`src/rtl/mdu_iter_pkg.sv`:
```
// Shared types and op decode helpers for the iterative multiply/divide unit.
package mdu_iter_pkg;

    localparam int MDUOP_W = 4;

    typedef enum logic [2:0] {
        OP_MUL    = 3'b000,
        OP_MULH   = 3'b001,
        OP_MULHSU = 3'b010,
        OP_MULHU  = 3'b011,
        OP_DIV    = 3'b100,
        OP_DIVU   = 3'b101,
        OP_REM    = 3'b110,
        OP_REMU   = 3'b111
    } mdu_op_e;

    typedef struct packed {
        logic    word;
        mdu_op_e op;
    } mduop_t;

    typedef enum logic [1:0] {
        ST_IDLE,
        ST_CALC,
        ST_DONE
    } mdu_state_e;

    function automatic logic op1_signed(input mdu_op_e op);
        return op inside {OP_MUL, OP_MULH, OP_MULHSU, OP_DIV, OP_REM};
    endfunction

    function automatic logic op2_signed(input mdu_op_e op);
        return op inside {OP_MUL, OP_MULH, OP_DIV, OP_REM};
    endfunction

    function automatic logic is_rem(input mdu_op_e op);
        return op inside {OP_REM, OP_REMU};
    endfunction

endpackage

```
`src/rtl/mdu_divstep.sv`:
```
// One restoring-divide iteration: shift in the next dividend bit, trial subtract.
module mdu_divstep #(
    parameter int XLEN = 64
) (
    input  logic [XLEN-1:0] rem,
    input  logic            dividend_msb,
    input  logic [XLEN-1:0] divisor,
    output logic [XLEN-1:0] rem_next,
    output logic            q_bit
);

    logic [XLEN:0]   shifted;
    logic [XLEN-1:0] diff;

    assign shifted  = {rem, dividend_msb};
    assign diff     = shifted[XLEN-1:0] - divisor;
    assign q_bit    = (shifted >= {1'b0, divisor});
    assign rem_next = q_bit ? diff : shifted[XLEN-1:0];

endmodule

```
`src/rtl/mdu_iter.sv`:
```
// Iterative RV64M multiply/divide: shift-add multiply, restoring divide,
// valid/ready on both sides, FSM IDLE -> CALC -> DONE.
module mdu_iter
    import mdu_iter_pkg::*;
#(
    parameter int XLEN      = 64,
    parameter bit FAST_ZERO = 1'b1
) (
    input  logic               clk,
    input  logic               rst_n,
    input  logic               flush_i_mdu,
    input  logic               valid_i_mdu,
    output logic               ready_o_mdu,
    input  logic [MDUOP_W-1:0] mduop_i_mdu,
    input  logic [XLEN-1:0]    op1_i_mdu,
    input  logic [XLEN-1:0]    op2_i_mdu,
    output logic               valid_o_mdu,
    input  logic               ready_i_mdu,
    output logic [XLEN-1:0]    result_o_mdu
);

    localparam int CW  = $clog2(XLEN) + 1;
    localparam int WSH = XLEN - 32;

    mdu_state_e      state_q;
    logic [CW-1:0]   cnt_q;
    mdu_op_e         op_q;
    logic            word_q;
    logic            neg_q;
    logic [XLEN-1:0] a_q;
    logic [XLEN:0]   acc_q;
    logic [XLEN-1:0] mpl_q;
    logic [XLEN-1:0] res_q;
    logic            valid_q;
    logic            ready_q;

    mduop_t          req;
    logic            req_w;
    logic [XLEN-1:0] lo1_sx;
    logic [XLEN-1:0] x1;
    logic [XLEN-1:0] x2;
    logic [XLEN-1:0] abs1;
    logic [XLEN-1:0] abs2;
    logic [XLEN-1:0] min_v;
    logic            neg1;
    logic            neg2;
    logic            is_mul_r;
    logic            illegal_r;
    logic            mulz_r;
    logic            divz_r;
    logic            ovf_r;
    logic [XLEN-1:0] fast_res;

    assign req   = mduop_t'(mduop_i_mdu);
    assign req_w = req.word && (XLEN == 64);

    // Operand conditioning at accept: W extension, magnitudes, special cases.
    always_comb begin
        lo1_sx = XLEN'($signed(op1_i_mdu[31:0]));
        x1     = op1_i_mdu;
        x2     = op2_i_mdu;
        min_v  = {1'b1, {(XLEN-1){1'b0}}};
        if (req_w) begin
            x1    = op1_signed(req.op) ? lo1_sx
                                       : XLEN'(op1_i_mdu[31:0]);
            x2    = op2_signed(req.op) ? XLEN'($signed(op2_i_mdu[31:0]))
                                       : XLEN'(op2_i_mdu[31:0]);
            min_v = XLEN'($signed(32'h8000_0000));
        end
        neg1      = op1_signed(req.op) && x1[XLEN-1];
        neg2      = op2_signed(req.op) && x2[XLEN-1];
        abs1      = neg1 ? -x1 : x1;
        abs2      = neg2 ? -x2 : x2;
        is_mul_r  = !req.op[2];
        illegal_r = req_w && is_mul_r && (req.op != OP_MUL);
        mulz_r    = is_mul_r && ((x1 == '0) || (x2 == '0));
        divz_r    = !is_mul_r && (x2 == '0);
        ovf_r     = !is_mul_r && op2_signed(req.op)
                    && (x2 == '1) && (x1 == min_v);
        fast_res  = '0;
        if (divz_r)
            fast_res = is_rem(req.op) ? (req_w ? lo1_sx : op1_i_mdu) : '1;
        else if (ovf_r)
            fast_res = is_rem(req.op) ? '0 : x1;
    end

    logic [XLEN:0]     sum;
    logic [XLEN:0]     acc_n;
    logic [XLEN-1:0]   mpl_n;
    logic [XLEN-1:0]   rem_n;
    logic              q_bit;
    logic [2*XLEN-1:0] prod;
    logic [2*XLEN-1:0] prod_s;
    logic [XLEN-1:0]   dval;
    logic [XLEN-1:0]   dval_s;
    logic [XLEN-1:0]   fix_res;

    mdu_divstep #(
        .XLEN(XLEN)
    ) u_divstep (
        .rem         (acc_q[XLEN-1:0]),
        .dividend_msb(mpl_q[XLEN-1]),
        .divisor     (a_q),
        .rem_next    (rem_n),
        .q_bit       (q_bit)
    );

    always_comb begin
        sum = acc_q + (mpl_q[0] ? {1'b0, a_q} : '0);
        if (op_q[2]) begin
            acc_n = {1'b0, rem_n};
            mpl_n = {mpl_q[XLEN-2:0], q_bit};
        end else begin
            acc_n = {1'b0, sum[XLEN:1]};
            mpl_n = {sum[0], mpl_q[XLEN-1:1]};
        end
    end

    // W multiply runs 32 steps, leaving the low product word in mpl[XLEN-1 -: 32].
    always_comb begin
        prod   = {acc_n[XLEN-1:0], mpl_n};
        prod_s = neg_q ? -prod : prod;
        dval   = is_rem(op_q) ? acc_n[XLEN-1:0] : mpl_n;
        dval_s = neg_q ? -dval : dval;
        if (op_q[2])
            fix_res = word_q ? XLEN'($signed(dval_s[31:0])) : dval_s;
        else if (word_q)
            fix_res = XLEN'($signed(prod_s[XLEN-1 -: 32]));
        else if (op_q == OP_MUL)
            fix_res = prod_s[XLEN-1:0];
        else
            fix_res = prod_s[2*XLEN-1:XLEN];
    end

    always_ff @(posedge clk) begin
        if (!rst_n) begin
            state_q <= ST_IDLE;
            cnt_q   <= '0;
            op_q    <= OP_MUL;
            word_q  <= 1'b0;
            neg_q   <= 1'b0;
            a_q     <= '0;
            acc_q   <= '0;
            mpl_q   <= '0;
            res_q   <= '0;
            valid_q <= 1'b0;
            ready_q <= 1'b1;
        end else if (flush_i_mdu) begin
            state_q <= ST_IDLE;
            cnt_q   <= '0;
            valid_q <= 1'b0;
            ready_q <= 1'b1;
        end else begin
            unique case (state_q)
                ST_IDLE: begin
                    if (valid_i_mdu) begin
                        op_q    <= req.op;
                        word_q  <= req_w;
                        cnt_q   <= req_w ? CW'(32) : CW'(XLEN);
                        acc_q   <= '0;
                        ready_q <= 1'b0;
                        if (is_mul_r) begin
                            a_q   <= abs1;
                            mpl_q <= abs2;
                            neg_q <= neg1 ^ neg2;
                        end else begin
                            a_q   <= abs2;
                            mpl_q <= req_w ? (abs1 << WSH) : abs1;
                            neg_q <= is_rem(req.op) ? neg1
                                     : ((neg1 ^ neg2) && (x2 != '0));
                        end
                        if (illegal_r) begin
                            state_q <= ST_DONE;
                            res_q   <= '0;
                            valid_q <= 1'b1;
                        end else if (FAST_ZERO
                                     && (mulz_r || divz_r || ovf_r)) begin
                            state_q <= ST_DONE;
                            res_q   <= fast_res;
                            valid_q <= 1'b1;
                        end else begin
                            state_q <= ST_CALC;
                        end
                    end
                end
                ST_CALC: begin
                    acc_q <= acc_n;
                    mpl_q <= mpl_n;
                    cnt_q <= cnt_q - CW'(1);
                    if (cnt_q == CW'(1)) begin
                        state_q <= ST_DONE;
                        res_q   <= fix_res;
                        valid_q <= 1'b1;
                    end
                end
                ST_DONE: begin
                    if (ready_i_mdu) begin
                        state_q <= ST_IDLE;
                        valid_q <= 1'b0;
                        ready_q <= 1'b1;
                    end
                end
                default: begin
                    state_q <= ST_IDLE;
                    valid_q <= 1'b0;
                    ready_q <= 1'b1;
                end
            endcase
        end
    end

    assign ready_o_mdu  = ready_q;
    assign valid_o_mdu  = valid_q;
    assign result_o_mdu = res_q;

endmodule
```
`config.mk`:
```
export PLATFORM = asap7
export DESIGN_NAME = mdu_iter
export DESIGN_NICKNAME = d
export VERILOG_FILES = /design/src/rtl/mdu_iter_pkg.sv /design/src/rtl/mdu_divstep.sv /design/src/rtl/mdu_iter.sv
export SDC_FILE = /design/constraint.sdc
export NUM_CORES = 2
export LEC_CHECK = 0
export BUFFER_PORTS_ARGS = -buffer_cell BUFx2_ASAP7_75t_R
export CORE_ASPECT_RATIO = 0.7
export CORE_UTILIZATION = 35
export CORNER = BC
export CTS_CLUSTER_SIZE = 8
export DETAILED_ROUTE_END_ITERATION = 16
export GPL_ROUTABILITY_DRIVEN = 0
export PLACE_DENSITY = 0.63
export REMOVE_ABC_BUFFERS = 1
export SYNTH_ARGS = -nofsm -noshare
export SYNTH_HDL_FRONTEND = slang
export SYNTH_HIERARCHICAL = 1
export SYNTH_MINIMUM_KEEP_SIZE = 0
export SYNTH_SLANG_ARGS = --single-unit
export TNS_END_PERCENT = 5
```
`constraint.sdc`:
```
# times in ps, capacitances in fF
create_clock -name clk -period 1380 [get_ports clk]
set_clock_uncertainty 15 [all_clocks]
set_input_delay 207 -clock clk [delete_from_list [all_inputs] [get_ports clk]]
set_output_delay 207 -clock clk [all_outputs]
set_load 1 [all_outputs]
```
### Word-level counts from Yosys, hierarchy flattened

Index checks and enable logic that the tools add are counted.

* input port bits: 137
* memory bits (read-only): 0
* bits in writable memories: 0
* output and inout bits: 66
* logic and storage cells: 128
* bits in registers: 273
* memories kept: 0
* latch bits: 0

* equal/unequal tests: 16
* shift operators: 0
* order comparisons: 1
* multipliers: 0
* bitwise logic cells: 4
* reductions and logical operators: 34
* add/sub/neg operators: 7
* multiplexer cells: 55
* divide/modulo/power cells: 0

Operator list (count)
* 64-bit two-way mux: 29
* 64-bit one-hot mux with 2 select lines: 2
* 64-bit negation: 3
* 65-bit one-hot mux with 2 select lines: 1
* 64-bit zero test: 2
* 128-bit two-way mux: 1
* 128-bit negation: 1
* 65-bit by 64-bit adder with 65-bit output: 1
* 65-bit by 64-bit greater-or-equal comparator with 1-bit output: 1
* 65-bit two-way mux: 1
* 64-bit == test: 1
* 64-bit == test (second input constant): 1
* 64-bit nonzero test: 1
* 64-bit subtractor: 1
* 63-bit two-way mux: 1
* 3-bit == test (second input constant): 5
* 7-bit two-way mux: 2
* 7-bit one-hot mux with 2 select lines: 1
* 3-bit AND reduction: 4
* 1-bit logical AND: 10
* 2-bit two-way mux: 5
* 1-bit two-way mux: 9
* 7-bit by 1-bit == test with 1-bit output (second input constant): 1
* 7-bit by 1-bit subtractor with 7-bit output (second input constant): 1
* other kinds (22): 32

### Longest topological paths before layout

* depth after elaboration: 13
* depth in mapped cells: 34
* mapped depth without buffers: 29

### Modules after synthesis

The synthesis kept the hierarchy.

Modules (own cells, without submodules)
* mdu_iter: cells each 5385, area each 602.241 um2, times used 1, seq. area each 79.315 um2
* mdu_divstep: cells each 964, area each 103.533 um2, times used 1, seq. area each 0.000 um2

### Least setup slack after synthesis

Ideal clock, no wire load.

* path type: flip-flop to flip-flop
* from: register acc_q[32]
* to: register res_q[60], in the netlist result_o_mdu[60]
* setup slack: 629.8 ps
* period minus slack after synthesis: 750.2 ps
* data required time: 1358.1 ps
* arrival time: 728.2 ps
* buffers on the path: 3
* stages on the path, launching flop included: 33
* library setup time: 6.9 ps
* cells stage by stage: DFFHQNx1 -> BUFx2 -> INVx1 -> XNOR2x2 -> AND2x2 -> AND3x1 -> AND2x2 -> AND4x1 -> AND5x1 -> OR3x1 -> AOI21x1 -> OA21x2 -> BUFx6f -> INVx4 -> BUFx12f -> AND2x2 -> XNOR2x2 -> OR2x2 -> AO21x1 -> AO222x2 -> OR5x1 -> OR4x1 -> OR3x1 -> OR3x1 -> OR2x2 -> OR3x1 -> INVx1 -> AO21x1 -> XOR2x2 -> AO21x1 -> OA211x2 -> OA211x2 -> OA21x2

* longest elaborated chain between the ends: 10
* elaborated cells on any way between the ends: 17
* classes of those cells: 4 x add/sub; 1 x order compare; 12 x mux

Ends and longest elaborated chain
* from (decl): RTL line mdu_iter.sv:31 `logic [XLEN:0] acc_q;`
* from (signal assigned): RTL line mdu_iter.sv:187 `acc_q <= acc_n;`
* 65-bit by 64-bit greater-or-equal comparator with 1-bit output *: RTL line mdu_divstep.sv:17 `assign q_bit = (shifted >= {1'b0, divisor});`
* 64-bit two-way mux *: RTL line mdu_divstep.sv:18 `assign rem_next = q_bit ? diff : shifted[XLEN-1:0];`
* via rem_n[2]: RTL line mdu_iter.sv:90 `logic [XLEN-1:0] rem_n;`
* 64-bit two-way mux *: RTL line mdu_iter.sv:110 `if (op_q[2]) begin`
* 128-bit negation or 64-bit two-way mux (tied branches): RTL line mdu_iter.sv:122, mdu_iter.sv:123
* 128-bit two-way mux or 64-bit negation (tied branches): RTL line mdu_iter.sv:122, mdu_iter.sv:124
* 64-bit two-way mux (on tied branches): RTL line mdu_iter.sv:129, mdu_iter.sv:124
* 64-bit two-way mux (on tied branches): RTL line mdu_iter.sv:127, mdu_iter.sv:126
* 64-bit two-way mux *: RTL line mdu_iter.sv:125 `if (op_q[2])`
* 64-bit two-way mux *: RTL line mdu_iter.sv:190 `if (cnt_q == CW'(1)) begin`
* 64-bit one-hot mux with 2 select lines *: RTL line mdu_iter.sv:154 `unique case (state_q)`
* to (signal assigned): RTL line mdu_iter.sv:179 `res_q <= fast_res;`
* to (signal assigned): RTL line mdu_iter.sv:192 `res_q <= fix_res;`
* to (decl): RTL line mdu_iter.sv:33 `logic [XLEN-1:0] res_q;`

The timed path passes the listed nets; every way through them passes the cells marked *. The select of a mux whose other input is x is not followed.
A chain may end at the register's enable or synchronous reset.

### Worst setup path after layout

* from: register acc_q[17]
* to: register res_q[38], in the netlist result_o_mdu[38]

* longest elaborated chain between the ends: 10
* elaborated cells on any way between the ends: 17
* classes of those cells: 4 x add/sub; 1 x order compare; 12 x mux

Ends and longest elaborated chain
* 65-bit by 64-bit greater-or-equal comparator with 1-bit output *: RTL line mdu_divstep.sv:17
* via q_bit: RTL line mdu_iter.sv:91 `logic q_bit;`
* 64-bit two-way mux *: RTL line mdu_divstep.sv:18
* via rem_n[2]: RTL line mdu_iter.sv:90
* 64-bit two-way mux *: RTL line mdu_iter.sv:110
* 128-bit negation or 64-bit two-way mux (tied branches): RTL line mdu_iter.sv:122, mdu_iter.sv:123
* 128-bit two-way mux or 64-bit negation (tied branches): RTL line mdu_iter.sv:122, mdu_iter.sv:124
* 64-bit two-way mux (on tied branches): RTL line mdu_iter.sv:129, mdu_iter.sv:124
* 64-bit two-way mux (on tied branches): RTL line mdu_iter.sv:127, mdu_iter.sv:126
* 64-bit two-way mux *: RTL line mdu_iter.sv:125
* 64-bit two-way mux *: RTL line mdu_iter.sv:190
* 64-bit one-hot mux with 2 select lines *: RTL line mdu_iter.sv:154

Marked as above.

==> impl_results.md <==
- Post-Syn Instances: between 6000 and 7000
- Post-CTS Setup Bufs: 0
- Final period util: roughly 65%
- Minimum clock period: 900 ps
- First-pass GRT wire length: 36.9 mm
- Die footprint: 0.00220 mm^2
- Resized Gates After CTS: 0
- TritonCTS clock tree: done
- Maximum vdd drop: ~2 mV
- Final Hold Fails: 0
- Sw Ratio: approximately 36%
- Drt via density: about 10
- Hold Path Class: reg -> reg
- WP data arrival: about 940 ps
- Site row count: approximately 140
- Register Area: 79.4 um^2
- Initial DRC Count: ~2200
- GRT Residual Overflow: 0
- Highest Clock Rate: 1110 MHz
- Worst-Skew Late Latency: just over 70 ps
- Num CTS Buffers: 39
- Worst setup EP type: flip-flop
- Largest net degree at the start of global routing: around 130
- Core Area: 0.00200 mm^2
- CP max-delay cell: DFFHQNx1
- Die Ht: just under 40 um
- Pleak: between 500 and 600 nW
- Power Density: between 2000 and 2500 mW/mm^2
- Fillers: about 9500
- Max_cap viols: 0
- Area leader, netlist: DFFHQNx1
- Power share of the combinational group: between 40 and 50%
- P_int: between 1 and 1.5 mW
- Antenna Nets Post-Route: 0
- Flop pwr share: 20.9%
- Slew Limit Fails: 0
- PortBufs: roughly 200
- Top FF cell, synth: DFFHQNx1
- RSZ-0062 raised after global routing: false
- Share of layout cells above drive strength 1: 42.1%
- Final nets: ~6300
- Sw Pwr: 608 uW
- Share of the synthesized area in the top cell type: between 10% and 20%
- M3 wire length: approximately 11 mm
- Clk slew on worst S/H paths: 9 ps
- Clock power share: roughly 33%
- Via Count: ~67000
- Mapped Area: 706 um^2
- Count of different cell masters after synthesis: 51
- Area delta synth->final: 1.59%
- Total Routing Usage GR: 14.0%
- Area contributors post-synth: DFFHQNx1 (11%), XNOR2x2 (10%), AO21x1 (9.4%)
- Largest stage delay on the critical path: approximately 70 ps
- CP required: 1422 ps
- Worst setup SP type: flip-flop
- Register area share after synthesis: about 11%
- Multi-input gate area: approximately 570 um^2
- Diode count: 0
- Worst slew pin tran: 306 ps
- Fin cells: 6575
- M4 wire length: 6.56 mm
- Setup TNS: 0 ps
- CTS Root Cell: BUFx16f
- M2 Wirelength: between 9 and 10 mm
- Setup CP Type: reg -> reg
- Initial core utilization: between 30% and 40%
- H-tree Lvls: 2
- Pre-antenna DRT Iters: 6
- DP Wirelength: around 22 mm
- CP max FO: 22
- Top-level I/O count: about 200
- Placed cell count: 6509
- DRC errors left: 0
- Vias in the first global route: around 53000
- Hold-fix buffers, CTS: 0
- FF+latch count, synth: 272
- Rel. slew slack: 4.32%
- Ys Warns: 33
- DR WL/cell: 4.18 um
- Synth async-reset ratio: 0%
- Final setup fails: 0
- Clock Sinks: 272
- Outcome: completed
- Syn Area/Cell: around 0.11 um^2
- Die width: around 56 um
- Clock buffer depth: 3
- WL final: 27.5 mm
-- synthesized netlist by cell type, drive strengths merged, types with 9 or more instances --
cell type	instances
MAJ	83
AND4	85
AO21	755
AND5	32
AOI221	13
AOI211	82
XOR2	137
NOR2	243
OR2	209
AND3	261
OR4	157
BUF	502
AOI21	105
OA31	33
AO32	93
AO31	37
XNOR2	482
NAND2	370
INV	424
NOR3	42
OA21	449
OR3	236
DFFHQN	272
NAND3	30
OAI22	20
OA33	17
OAI21	130
AND2	541
AO22	18
AO221	114
AO211	17
OA22	9
OA211	276
OR5	62
-- cells by family after synthesis --
family	count (synthesis)	share of synthesized area, %
simple gates	2268	29.8
compound gates	2179	35.0
buf+inv	926	8.28
xor+xnor	619	14.2
flops	272	11.2
fa+ha+maj	85	1.60
-- layer usage --
metal  vias to the layer above  share of wire (%)  global-route usage, %
M6                           2               0.88                   1.01
M1                       22300                  -                      -
M7                           -              0.055                 0.0701
M2                       36200                 34                   33.8
M5                         100                2.2                   1.67
M3                        7675                 39                   22.6
M4                         798                 24                   11.2
-- state kept, by name (all words and copies together) (netlist names) --
name / count
result_o_mdu: 64
neg_q: 1
ready_o_mdu: 1
state_q: 2
valid_o_mdu: 1
mpl_q: 64
acc_q: 64
op_q: 3
word_q: 1
cnt_q: 7
a_q: 64
-- power by group through the flow --
stage / logic, mW / clock network [mW] / registers (mW)
after floorplan: 0.645 / 0 / 0.370
after global placement: 0.746 / 0 / 0.360
after detailed placement: 0.748 / 0 / 0.361
after CTS: 0.750 / 0.560 / 0.353
after global routing: 0.785 / 0.574 / 0.355
final: 0.778 / 0.562 / 0.354
-- cells in the final DEF, fill, tap and decap left out, types with 235 or more instances in the layout --
cell and instances:
OR3x1 235, AO21x1 755, AND3x1 258, OA211x2 276
XNOR2x2 441, OA21x2 449, NAND2x1 367, INVx1 412
DFFHQNx1 268, NOR2x1 240, AND2x2 540
-- per-stage QoR --
step	power (mW)	hold WS [ps]	utilization [%]	instance area, um^2	setup slack [ps]
6_report	1.69	28.6	35.9	717	480
5_1_grt	1.71	29.9	35.9	717	476
4_1_cts	1.66	27.5	35.9	717	506
3_5_place_dp	1.11	27.0	34.9	698	511
3_3_place_gp	1.11	26.2	34.9	698	520
2_1_floorplan	1.02	24.7	-	666	-771
-- path summary, 6_finish.rpt --
kind | from | slack, ps | end | depth (start not counted)
setup / recovery | acc_q[17]$_SDFFE_PN0P_ | 480 | result_o_mdu[38]$_SDFFE_PN0P_ | 26
hold / removal | mpl_q[48]$_SDFFE_PN0P_ | 29 | mpl_q[48]$_SDFFE_PN0P_ | 1
setup reg to reg | acc_q[17]$_SDFFE_PN0P_ | 480 | result_o_mdu[38]$_SDFFE_PN0P_ | 26
hold reg to reg | mpl_q[48]$_SDFFE_PN0P_ | 29 | mpl_q[48]$_SDFFE_PN0P_ | 1
-- critical path: cells and delay by family (launching register included) --
family                 cells  cell delay [ps]
flip-flops                 1               69
buffers and inverters      2               85
XOR/XNOR                   3               85
AO/OA/AOI/OAI             10              276
AND/OR/NAND/NOR           11              316
-- cell type report --
class / count / area share (%)
multi-input cells: 5151 / 79.3
well taps: 416 / 1.69
repair buffers: 247 / 2.69
clock inverters: 2 / 0.0732
flip-flops and latches: 272 / 11.1
inverters: 424 / 2.62
clock buffers: 63 / 2.59
Power figures use the tool's default switching activity.
